### config.mk
export PLATFORM = asap7
export DESIGN_NAME = serial_parity_rx
export DESIGN_NICKNAME = d
export VERILOG_FILES = /design/src/rtl/serial_parity_rx.sv
export SDC_FILE = /design/constraint.sdc
export NUM_CORES = 1
export LEC_CHECK = 0
export BUFFER_PORTS_ARGS = -buffer_cell BUFx2_ASAP7_75t_R
export CORE_ASPECT_RATIO = 2
export CORE_MARGIN = 1.2
export CORE_UTILIZATION = 23
export CORNER = WC
export CTS_CLUSTER_SIZE = 30
export DETAILED_ROUTE_END_ITERATION = 8
export PLACE_DENSITY_LB_ADDON = 0.1
export SYNTH_ARGS = -nofsm -noshare
export SYNTH_HDL_FRONTEND = slang
export SYNTH_SLANG_ARGS = --single-unit
### constraint.sdc
# times in ps, capacitances in fF
create_clock -name clk -period 510 [get_ports clk]
set_input_delay 51 -clock clk [delete_from_list [all_inputs] [get_ports clk]]
set_output_delay 51 -clock clk [all_outputs]
set_load 1 [all_outputs]
### src/rtl/serial_parity_rx.sv
// serial_parity_rx: deserialises start/data/parity/stop frames and flags parity and framing errors
module serial_parity_rx #(
   parameter int DATA_W     = 8,
   parameter bit PARITY_ODD = 1'b0,
   parameter int CNT_W      = 8
) (
   input  logic              clk,
   input  logic              rst_n,
   input  logic              sin_valid,
   input  logic              sin,
   output logic [DATA_W-1:0] data_out,
   output logic              data_valid,
   output logic              parity_err,
   output logic              frame_err,
   output logic              busy,
   output logic [CNT_W-1:0]  err_cnt
);
   localparam int BW = (DATA_W > 1) ? $clog2(DATA_W) : 1;
   typedef enum logic [1:0] {IDLE, DATA, PARITY, STOP} state_t;
   state_t state, state_nx;
   logic [BW-1:0] bit_cnt;
   logic [DATA_W-1:0] sh;
   logic acc, perr;
   wire last = bit_cnt == BW'(DATA_W - 1);
   wire bad = perr | ~sin;
   assign busy = state != IDLE;
   always_comb begin
      state_nx = state;
      if (sin_valid)
         case (state)
            IDLE:   state_nx = sin ? IDLE : DATA;
            DATA:   state_nx = last ? PARITY : DATA;
            PARITY: state_nx = STOP;
            STOP:   state_nx = IDLE;
         endcase
   end
   always_ff @(posedge clk or negedge rst_n)
      if (!rst_n) state <= IDLE;
      else state <= state_nx;
   // idle strobes re-arm the datapath, so a start bit always begins from a clean slate
   always_ff @(posedge clk or negedge rst_n) begin
      if (!rst_n) begin
         bit_cnt    <= '0;
         sh         <= '0;
         acc        <= 1'b0;
         perr       <= 1'b0;
         data_out   <= '0;
         data_valid <= 1'b0;
         parity_err <= 1'b0;
         frame_err  <= 1'b0;
         err_cnt    <= '0;
      end else begin
         data_valid <= 1'b0;
         if (sin_valid)
            case (state)
               IDLE: begin
                  bit_cnt <= '0;
                  sh      <= '0;
                  acc     <= PARITY_ODD;
               end
               DATA: begin
                  sh      <= {sin, sh[DATA_W-1:1]};
                  acc     <= acc ^ sin;
                  bit_cnt <= bit_cnt + 1'b1;
               end
               PARITY: perr <= acc ^ sin;
               STOP: begin
                  data_out   <= sh;
                  parity_err <= perr;
                  frame_err  <= ~sin;
                  data_valid <= 1'b1;
                  if (bad && err_cnt != '1) err_cnt <= err_cnt + 1'b1;
               end
            endcase
      end
   end
endmodule
=== Word-level counts from Yosys, hierarchy flattened ===
Cells that the tools add are included.

* Equal/unequal tests: 5
* Reductions and logical operators: 8
* Add/subtract/negate cells: 2
* Bitwise gates (word level): 3
* Muxes and demuxes: 8

{| class="wikitable"
|+ Operators with widths
! cell !! count
|-
| $pmux W8 S2 || 1
|-
| $add A8 B1 Y8 const B || 1
|-
| $ne A8 B8 Y1 const B || 1
|-
| $pmux W2 S4 || 1
|-
| $pmux W3 S2 || 1
|-
| $reduce_and A2 Y1 || 3
|-
| $eq A2 B2 Y1 const B || 2
|-
| $reduce_bool A2 Y1 || 2
|-
| $add A3 B1 Y3 const B || 1
|-
| $eq A3 B3 Y1 const B || 1
|-
| $mux W1 || 3
|-
| $reduce_and A3 Y1 || 1
|-
| $eq A2 B1 Y1 const B || 1
|-
| $logic_not A2 Y1 || 1
|-
| $mux W2 || 1
|-
| $pmux W1 S2 || 1
|-
| $logic_and A1 B1 Y1 || 1
|-
| $not A1 Y1 || 1
|-
| $or A1 B1 Y1 || 1
|-
| $xor A1 B1 Y1 || 1
|}

* Logic and storage cells: 36
* Bits in registers: 34
* Output and inout port bits: 20
* Input port bits: 4

=== Longest topological paths before layout ===
Gate-level depths: netlist of the first run.

* Depth after elaboration: 4
* Mapped depth: 6
* Mapped depth without buffers: 5

=== Worst setup path after synthesis of the first run ===
OpenSTA, ideal clock, no wires.

* Kind: reg-to-reg
* Start: reg err_cnt[0]
* End: reg err_cnt[7]
* Clock period less this slack: 406.6 ps
* Slack: 103.4 ps
* Path buffers: 0
* Data arrival time: 368.3 ps
* Cell stages (with the launch flop): 5
* Data required time: 471.7 ps
* Library setup time: 38.3 ps
* Cells stage by stage: DFFASRHQNx1 OR5x1 OR5x1 OR3x1 NAND2x1

* Cells in the longest elaborated chain, start to end: 3
* Elaborated cells between the ends (all ways): 4
* Those cells by class: add/sub: 1; eq/ne: 1; reduce/logical: 2

{| class="wikitable"
|+ RTL lines
! item !! line !! text
|-
| from (decl) || 16 || <nowiki>output logic [CNT_W-1:0] err_cnt</nowiki>
|-
| from (signal assigned) || 72 || <nowiki>if (bad && err_cnt != '1) err_cnt <= err_cnt + 1'b1;</nowiki>
|-
| parallel branches: the longest is 3 deep, another holds $add A8 B1 Y8 || - ||
|}

Parallel ways; which one is timed is not known.
A chain may end at the register's enable or synchronous reset.

=== Final worst setup path of the first run ===
* Start: reg err_cnt[1]
* End: reg err_cnt[7]

Same word-level chain as after synthesis.

==> qor.csv, run 1 <==
stage,metric,value,unit
run_status,status,"finished, final reports clean",
clock_network,CTS sink count,34,
sta,RSZ-0062 raised after global routing,no,
synth,synthesized area,23.56,um^2
layout,post-route non-filler standard cell count,324,
floorplanning,Row Count,52,
floorplanning,full die area,159.7,um^2
placed_design,Post-DP HPWL,332.6,um
detailed_routing,Antenna Nets Post-Route,0,
synth,"Seq/Total Area, Yosys",54.70,%
power_and_ir_drop,Sw Share,32.50,%
sta,Final setup viols,0,
sta,fmax,2423,MHz
power_and_ir_drop,leakage,249.5,nW
sta,setup TNS,0,ps
power_and_ir_drop,sequential share of power,45.0,%
placed_design,Placed Cells incl. Taps,315,
layout,share of layout cells above drive strength 1,26.82,%
synth,Mapped Cells,159,
synth,Yosys cell types,23,
placed_design,RD Place Congestion,0.5051,
synth,syn_area_per_cell,0.1482,um^2
sta,Final Hold Fails,0,
layout,Nets,223,
layout,Syn-to-layout area delta,29.21,%
hold_path,Hold WC Path Type,in -> async,
layout,most frequent cells in the layout,"DFFASRHQNx1, TIEHIx1, INVx1, BUFx2, NAND2x1",
detailed_routing,WL per Instance,1.454,um
worst_setup_path,Worst Setup End Kind,register,
clock_network,H-Tree Depth,2,
power_and_ir_drop,Internal,0.1613,mW
power_and_ir_drop,Net Sw Power,0.07779,mW
layout,antenna cells,0,
detailed_routing,WL final,471,um
flow_run,Max-cap violations,0,
sta,skew final,4.375,ps
detailed_routing,drt pass-1 iters,2,
clock_network,clk slew on worst S/H paths,32,ps
layout,Final Cell Area,30.44,um^2
clock_network,worst skew pair latency,79,ps
floorplanning,core area,99.32,um^2
sta,fin crit share,80.93,%
sta,"Slew Viols, Final",0,
worst_setup_path,Worst EP arrival,462,ps
placed_design,IO Port Bufs,23,
power_and_ir_drop,clock power share,19.9,%
global_routing,largest net degree at the start of global routing,25,
detailed_routing,# DRC,0,
synth,Yosys warnings,1,
sta,Worst Tran Pin Value,169.6,ps
floorplanning,Die W,9.556,um
power_and_ir_drop,combinational power share,35.0,%
global_routing,GRT Total Usage,3.894,%
global_routing,first-pass GRT wire length,754,um
clock_network,CTS tree,built,
global_routing,grt ovf,0,
placed_design,Area after DPL,29.41,um^2
clock_network,Num CTS Buffers,5,
detailed_routing,via count,1564,
detailed_routing,Vias/cell,4.827,
worst_setup_path,worst-path maximum fanout,5,
clock_network,Root Buffer,BUFx4,
worst_setup_path,WS Path Type,reg -> reg,
clock_network,post-cts resize count,0,
clock_network,deepest clock path buffer count,2,
power_and_ir_drop,pwr dens,7862,mW/mm^2
power_and_ir_drop,Peak supply drop,1441,uV
global_routing,vias in the first global route,1521,
floorplanning,Die Y-Extent,16.71,um
worst_setup_path,CP startpoint kind,register,
synth,"FF+latch count, synth",34,
sta,Tmin final,412.7,ps
detailed_routing,Initial DRC Count,5,
worst_setup_path,Worst EP required,559,ps
floorplanning,total I/O pin count,24,
floorplanning,initial core utilization,23.72,%
sta,Rel. slew slack,46.99,%
-- state kept, by name, indices dropped and copies added, names as in the netlist --
name	flops
data_out	8
err_cnt	8
sh	8
bit_cnt	3
state	2
acc	1
data_valid	1
frame_err	1
parity_err	1
perr	1
-- path summary, 6_finish.rpt --
kind                       startpoint          end  slack [ps]  cells after the start
min reg2reg                     sh[0]        sh[0]          84                      1
max in group asynchronous       rst_n         perr         361                      3
min in group clk                  sin        sh[7]          19                      2
max reg2reg                err_cnt[1]   err_cnt[7]          97                      4
max                        err_cnt[1]   err_cnt[7]          97                      4
min                             rst_n  data_out[7]          19                      2
-- synth_stat cells --
| master | n | area, um^2 |
|---|---|---|
| TIEHIx1 | 1 | 0.04374 |
| BUFx3 | 1 | 0.08748 |
| AND2x2 | 3 | 0.2624 |
| OR3x1 | 11 | 0.9623 |
| BUFx2 | 7 | 0.5103 |
| OAI21x1 | 9 | 1.050 |
| OR4x1 | 2 | 0.2041 |
| OR4x2 | 1 | 0.1166 |
| AOI22x1 | 1 | 0.1458 |
| AND3x1 | 5 | 0.4374 |
| XOR2x2 | 1 | 0.1604 |
| AO22x1 | 1 | 0.1312 |
| OR5x2 | 2 | 0.2624 |
| AO21x1 | 10 | 0.8748 |
| INVx1 | 29 | 1.268 |
| OA21x2 | 13 | 1.327 |
| XNOR2x1 | 1 | 0.1750 |
| XNOR2x2 | 3 | 0.4811 |
| AND4x1 | 1 | 0.1021 |
| NAND2x1 | 16 | 1.400 |
| OR5x1 | 2 | 0.2333 |
| DFFASRHQNx1 | 34 | 12.89 |
| NOR2x1 | 5 | 0.4374 |
-- cell type report --
cell class | count | area, um^2
flip-flops and latches | 34 | 12.89
clock buffers | 8 | 0.9623
repair buffers | 28 | 2.041
fillers | 501 | 68.88
multi-input cells | 87 | 8.763
tie cells | 34 | 1.487
well taps | 104 | 3.033
inverters | 29 | 1.268
-- what timing repair did --
item                                   CTS  global route
hold buffers                             1             0
setup buffers                            0             0
endpoints found under the hold margin   12             0
-- routing by layer --
metal | routed length [um] | vias to the layer above | GRT usage [%]
M3 | 268 | 52 | 8.723
M4 | 31 | 17 | 1.641
M5 | 19 | 0 | 1.888
M7 | 0 | - | 0
M1 | - | 595 | -
M2 | 152 | 900 | 6.569
M6 | 0 | 0 | 0
-- critical path: stages, from the launching register on --
cell and delay [ps]:
DFFASRHQNx1 116, OR5x1 93, OR5x1 101, OR3x1 55, NAND2x1 18
-- per-stage QoR --
stage                     utilization, %  hold WS (ps)  power (mW)  setup slack, ps
after global placement             29.61         85.25      0.1944            102.9
final                              30.65         18.81      0.2394            97.27
after detailed placement           29.61         85.41      0.1946            98.58
after global routing               30.65         15.53      0.2515            87.50
after floorplan                        -         22.75      0.1685            103.4
after CTS                          30.65         16.93      0.2436            98.86
-- power by group through the flow --
stage	registers, mW	logic, mW	clock network (mW)
final	0.108	0.0839	0.0477
after global routing	0.110	0.0902	0.0518
after CTS	0.108	0.0856	0.0499
after detailed placement	0.110	0.0850	0
after global placement	0.109	0.0851	0
after floorplan	0.106	0.0625	0
-- cell families (layout without fill, tap and decap cells) --
family | Yosys count | in the layout | synth area share (%)
xor+xnor | 5 | 5 | 3.465
buf+inv | 37 | 65 | 7.921
flops | 34 | 34 | 54.70
other cells | 1 | 34 | 0.1856
simple gates | 48 | 48 | 18.75
compound gates | 34 | 34 | 14.98
No activity file was read; power rests on OpenSTA's default activity.
==> run 2, diff against run 1 <==
Clock period 510 ps to 360 ps, I/O delays scaled along.
==> run 2 against run 1 <==
Count of clock-buffer cells in the layout is 1 lower. Cell count grew 4.0%. The flow now finishes with violations (hold timing, setup timing). Flip-flop and latch count did not move. Wire length decreased by 1.5%. Sequential share of layout area down 1.6 points. Largest cell class unchanged. Clock power rose by 45%. Critical path depth did not move. Core utilization rose by 1.2 points.
==> qor.csv, run 2 (synthesis results as in run 1) <==
stage,metric,value,unit
placed_design,Post-DP HPWL,347.8,um
worst_setup_path,Worst Setup End Kind,register,
worst_setup_path,Worst EP required,410,ps
worst_setup_path,CP startpoint kind,register,
floorplanning,Die W,9.556,um
run_status,status,finished with violations,
clock_network,deepest clock path buffer count,2,
layout,Syn-to-layout area delta,34.22,%
worst_setup_path,worst-path maximum fanout,5,
clock_network,clk slew on worst S/H paths,32,ps
detailed_routing,Initial DRC Count,24,
placed_design,RD Place Congestion,0.4914,
sta,Worst Tran Pin Value,236.4,ps
global_routing,vias in the first global route,1598,
sta,fin crit share,104.0,%
detailed_routing,M2 WL,148,um
clock_network,worst skew pair latency,80,ps
worst_setup_path,reg2reg setup slack,-14,ps
sta,"Slew Viols, Final",0,
power_and_ir_drop,leakage,275.0,nW
clock_network,CTS sink count,34,
worst_setup_path,reg-to-reg startpoint,err_cnt[1],
sta,skew final,4.946,ps
detailed_routing,# DRC,0,
power_and_ir_drop,pwr dens,11100,mW/mm^2
sta,Final setup viols,3,
layout,"commonest non-fill, non-tap cell in the layout",BUFx2,
detailed_routing,Antenna Nets Post-Route,0,
sta,Rel. slew slack,26.14,%
global_routing,first-pass GRT wire length,755,um
worst_setup_path,Worst EP arrival,424,ps
sta,fmax,2671,MHz
layout,most frequent cells in the layout,"BUFx2, DFFASRHQNx1, TIEHIx1",
detailed_routing,WL final,464,um
placed_design,dpl ws,-21.93,ps
global_routing,largest net degree at the start of global routing,35,
clock_network,Root Buffer,BUFx4,
sta,Final Hold Slack,-3.246,ps
layout,share of layout cells above drive strength 1,31.76,%
hold_path,Hold WC Path Type,in -> async,
flow_run,Max-cap violations,0,
floorplanning,Row Count,52,
floorplanning,total I/O pin count,24,
placed_design,Placed Cells incl. Taps,328,
global_routing,grt ovf,0,
power_and_ir_drop,Peak supply drop,2075,uV
worst_setup_path,WS Path Type,reg -> reg,
worst_setup_path,Worst Reg2Reg Path Length in Cells,4,
placed_design,IO Port Bufs,23,
global_routing,M3 Use GR,8.799,%
run_status,failing checks,"hold timing, setup timing",
sta,Final Hold Fails,5,
sta,RSZ-0062 raised after global routing,yes,
detailed_routing,DR WL M4,34,um
floorplanning,core area,99.32,um^2
detailed_routing,routed wl M3,263,um
global_routing,GR Util M2,6.566,%
sta,Tmin final,374.4,ps
sta,Final WS setup,-14.42,ps
layout,Nets,236,
floorplanning,Die Y-Extent,16.71,um
layout,largest registers,"data_out (8), err_cnt (8), sh (8)",
global_routing,GR Util M4,1.641,%
clock_network,Num CTS Buffers,5,
floorplanning,initial core utilization,23.72,%
layout,antenna cells,0,
global_routing,GRT busiest layer,M3,
detailed_routing,WL per Instance,1.377,um
detailed_routing,via count,1556,
global_routing,GRT Total Usage,3.890,%
clock_network,CTS tree,built,
worst_setup_path,R2R Path End,err_cnt[7],
detailed_routing,Vias/cell,4.617,
floorplanning,full die area,159.7,um^2
clock_network,H-Tree Depth,2,
layout,post-route non-filler standard cell count,337,
detailed_routing,drt pass-1 iters,2,
==> run 2: changes by cell type in the layout (fill, tap and decap cells not counted) <==
cell,before,now
INVx3,0,1
NOR2x2,0,2
BUFx3,0,3
BUFx8,1,0
BUFx10,1,2
BUFx2,29,37
NOR2x1,5,3
BUFx5,0,1
==> run 2: what timing repair did <==
| action | in CTS | in global routing |
|---|---|---|
| hold endpoints to repair | 0 | 0 |
| endpoints found under the setup margin | 7 | 7 |
| resized for setup | 1 | 3 |
| pin swaps | 5 | 3 |
| setup buffers | 0 | 1 |
| hold buffers | 0 | 0 |
==> run 2: worst max-delay path by stage <==
stage               startpoint          to  slack, ps  cells after the start
finish              err_cnt[1]  err_cnt[7]        -14                      4
detailed placement  err_cnt[3]  err_cnt[7]        -22                      4
CTS                 err_cnt[0]  err_cnt[7]        -17                      4
global placement    err_cnt[3]  err_cnt[7]        -22                      4
floorplan           err_cnt[0]  err_cnt[7]        -43                      4
global route        err_cnt[0]  err_cnt[7]        -25                      4
==> run 2: routing by layer <==
metal	vias to the layer above	share of wire [%]
M2	865	32
M6	0	0
M1	620	-
M7	-	0
M5	0	4.1
M3	56	57
M4	15	7.3
==> run 2: stage by stage <==
| step | total power, mW | hold slack, ps | util, % | instance area [um^2] | setup TNS (ps) |
|---|---|---|---|---|---|
| floorplan | 0.2386 | 7.752 | - | 25.00 | -112.2 |
| global placement | 0.2851 | 85.05 | 30.62 | 30.41 | -55.97 |
| detailed placement | 0.2852 | 87.04 | 30.62 | 30.41 | -57.61 |
| CTS | 0.3557 | 3.544 | 31.68 | 31.46 | -37.24 |
| global route | 0.3685 | 3.704 | 31.84 | 31.62 | -73.02 |
| finish | 0.3511 | -3.246 | 31.84 | 31.62 | -28.42 |
==> run 2: worst max-delay path, stage by stage (launching register included) <==
cell and delay [ps]:
DFFASRHQNx1 95, OR5x1 83, OR5x1 93, OR3x1 55
NAND2x1 18
==> run 2: area by class of cell <==
type,count,area (um^2)
tie cells,34,1.487
clock inverters,1,0.07290
multi-input cells,87,8.879
inverters,29,1.268
flip-flops and latches,34,12.89
clock buffers,7,0.9185
repair buffers,41,3.076
fillers,501,67.69
well taps,104,3.033
==> run 2: report_power, final <==
part / switching (mW) / internal [mW]
logic: 0.0636 / 0.0705
registers: 0.0194 / 0.128
clock network: 0.0307 / 0.0387
==> run 3, diff against run 2 <==
Clock period 360 ps to 404 ps, I/O delays scaled along.
==> run 3 against run 2 <==
The run now ends clean. First-iteration DRC count fell by 46%. Flip-flop and latch count did not move. Hold slack improved by 5.8 ps. Core utilization fell by 0.47 points. Register-to-register slack improved by 36 ps. Power fell by 12%. Clock power fell by 14%. Sequential power fell by 10%. Setup slack improved by 36 ps. Die area did not move. Largest cell class unchanged.
==> qor.csv, run 3 (synthesis results as in run 1) <==
stage,metric,value,unit
run_status,status,"finished, final reports clean",
clock_network,Setup Buffers After CTS,0,
worst_setup_path,Worst EP required,452,ps
floorplanning,core area,99.32,um^2
detailed_routing,# DRC,0,
worst_setup_path,WS Path Type,reg -> reg,
sta,Final WS setup,21.40,ps
power_and_ir_drop,Peak supply drop,2053,uV
sta,Final Hold Fails,0,
layout,Nets,233,
placed_design,dpl ws,22.72,ps
sta,"Slew Viols, Final",0,
power_and_ir_drop,Sw Share,32.26,%
global_routing,first-pass GRT wire length,759,um
flow_run,Max-cap violations,0,
detailed_routing,Vias/cell,4.688,
clock_network,deepest clock path buffer count,2,
detailed_routing,via count,1561,
layout,largest registers,"data_out (8), err_cnt (8), sh (8)",
sta,setup TNS,0,ps
worst_setup_path,reg2reg setup slack,21,ps
clock_network,Num CTS Buffers,5,
layout,Syn-to-layout area delta,32.24,%
detailed_routing,drt pass-1 iters,2,
layout,"commonest non-fill, non-tap cell in the layout",BUFx2,
layout,antenna cells,0,
clock_network,hold_buf cts,0,
clock_network,post-cts resize count,0,
layout,layout filler cell count,536,
worst_setup_path,Worst Setup End Kind,register,
power_and_ir_drop,sequential share of power,42.6,%
clock_network,Root Buffer,BUFx4,
floorplanning,initial core utilization,23.72,%
detailed_routing,Antenna Nets Post-Route,0,
global_routing,vias in the first global route,1579,
floorplanning,Die Y-Extent,16.71,um
layout,Final Cell Area,31.16,um^2
power_and_ir_drop,Internal,0.2088,mW
placed_design,Area after DPL,30.24,um^2
sta,Worst Tran Pin Value,235.0,ps
power_and_ir_drop,pwr dens,9903,mW/mm^2
worst_setup_path,worst-path maximum fanout,5,
worst_setup_path,Worst EP arrival,431,ps
detailed_routing,Initial DRC Count,13,
clock_network,H-Tree Depth,2,
placed_design,IO Port Bufs,23,
hold_path,Hold WC Path Type,in -> async,
power_and_ir_drop,clock power share,19.4,%
placed_design,Post-DP HPWL,352,um
floorplanning,Row Count,52,
clock_network,clk slew on worst S/H paths,33,ps
sta,fin crit share,94.70,%
global_routing,largest net degree at the start of global routing,35,
sta,Final setup viols,0,
clock_network,CTS tree,built,
detailed_routing,WL per Instance,1.420,um
floorplanning,Die W,9.556,um
sta,Tmin final,382.6,ps
floorplanning,full die area,159.7,um^2
power_and_ir_drop,Net Sw Power,0.09954,mW
power_and_ir_drop,leakage,263.9,nW
power_and_ir_drop,combinational power share,37.9,%
sta,RSZ-0062 raised after global routing,no,
worst_setup_path,CP startpoint kind,register,
sta,skew final,5.239,ps
global_routing,grt ovf,0,
layout,most frequent cells in the layout,"BUFx2, DFFASRHQNx1, TIEHIx1",
floorplanning,total I/O pin count,24,
sta,fmax,2614,MHz
sta,Rel. slew slack,26.56,%
clock_network,CTS sink count,34,
detailed_routing,WL final,473,um
worst_setup_path,Worst Reg2Reg Path Length in Cells,4,
clock_network,worst skew pair latency,79,ps
layout,share of layout cells above drive strength 1,29.69,%
placed_design,RD Place Congestion,0.4907,
global_routing,GRT Total Usage,3.911,%
==> run 3: metrics by stage <==
| step | std cells | power (mW) | hold slack [ps] | util (%) |
|---|---|---|---|---|
| 2_1_floorplan | 192 | 0.2127 | 12.15 | - |
| 3_3_place_gp | 326 | 0.2528 | 85.40 | 30.45 |
| 3_5_place_dp | 326 | 0.2532 | 86.93 | 30.45 |
| 4_1_cts | 333 | 0.3145 | 6.276 | 31.37 |
| 5_1_grt | 333 | 0.3241 | 5.999 | 31.37 |
| 6_report | 333 | 0.3086 | 2.578 | 31.37 |
==> run 3: path summary, 6_finish.rpt <==
check | from | endpoint
min | rst_n | data_valid
min in group clk | sin | frame_err
max | err_cnt[3] | err_cnt[7]
min reg2reg | sh[0] | sh[0]
max in group asynchronous | rst_n | err_cnt[2]
max reg2reg | err_cnt[3] | err_cnt[7]
==> run 3: critical path: stages, from the launching register on <==
cell and delay, ps:
DFFASRHQNx1 96, OR5x1 81, OR5x1 101, OR3x1 55, NAND2x1 17
==> run 3: power groups by stage <==
| stage | Combinational (mW) | Sequential [mW] | Clock [mW] |
|---|---|---|---|
| 2_1_floorplan | 0.0788 | 0.134 | 0 |
| 3_3_place_gp | 0.119 | 0.134 | 0 |
| 3_5_place_dp | 0.119 | 0.134 | 0 |
| 4_1_cts | 0.120 | 0.132 | 0.0626 |
| 5_1_grt | 0.125 | 0.134 | 0.0648 |
| 6_report | 0.117 | 0.132 | 0.0600 |
==> run 3: cell type report <==
type / count / area (um^2) / area share [%]
tie cells: 34 / 1.487 / 4.773
well taps: 104 / 3.033 / 9.733
flip-flops and latches: 34 / 12.89 / 41.37
inverters: 29 / 1.268 / 4.071
multi-input cells: 87 / 8.763 / 28.12
clock buffers: 7 / 0.9185 / 2.948
repair buffers: 38 / 2.799 / 8.985
==> run 3: per-layer routing <==
metal  wire length [um]  GRT usage [%]  vias up
M2                  158          6.367      892
M1                    -              -      613
M7                    0              0        -
M3                  270          9.137       43
M5                   15          1.684        0
M6                    0              0        0
M4                   28          1.589       13
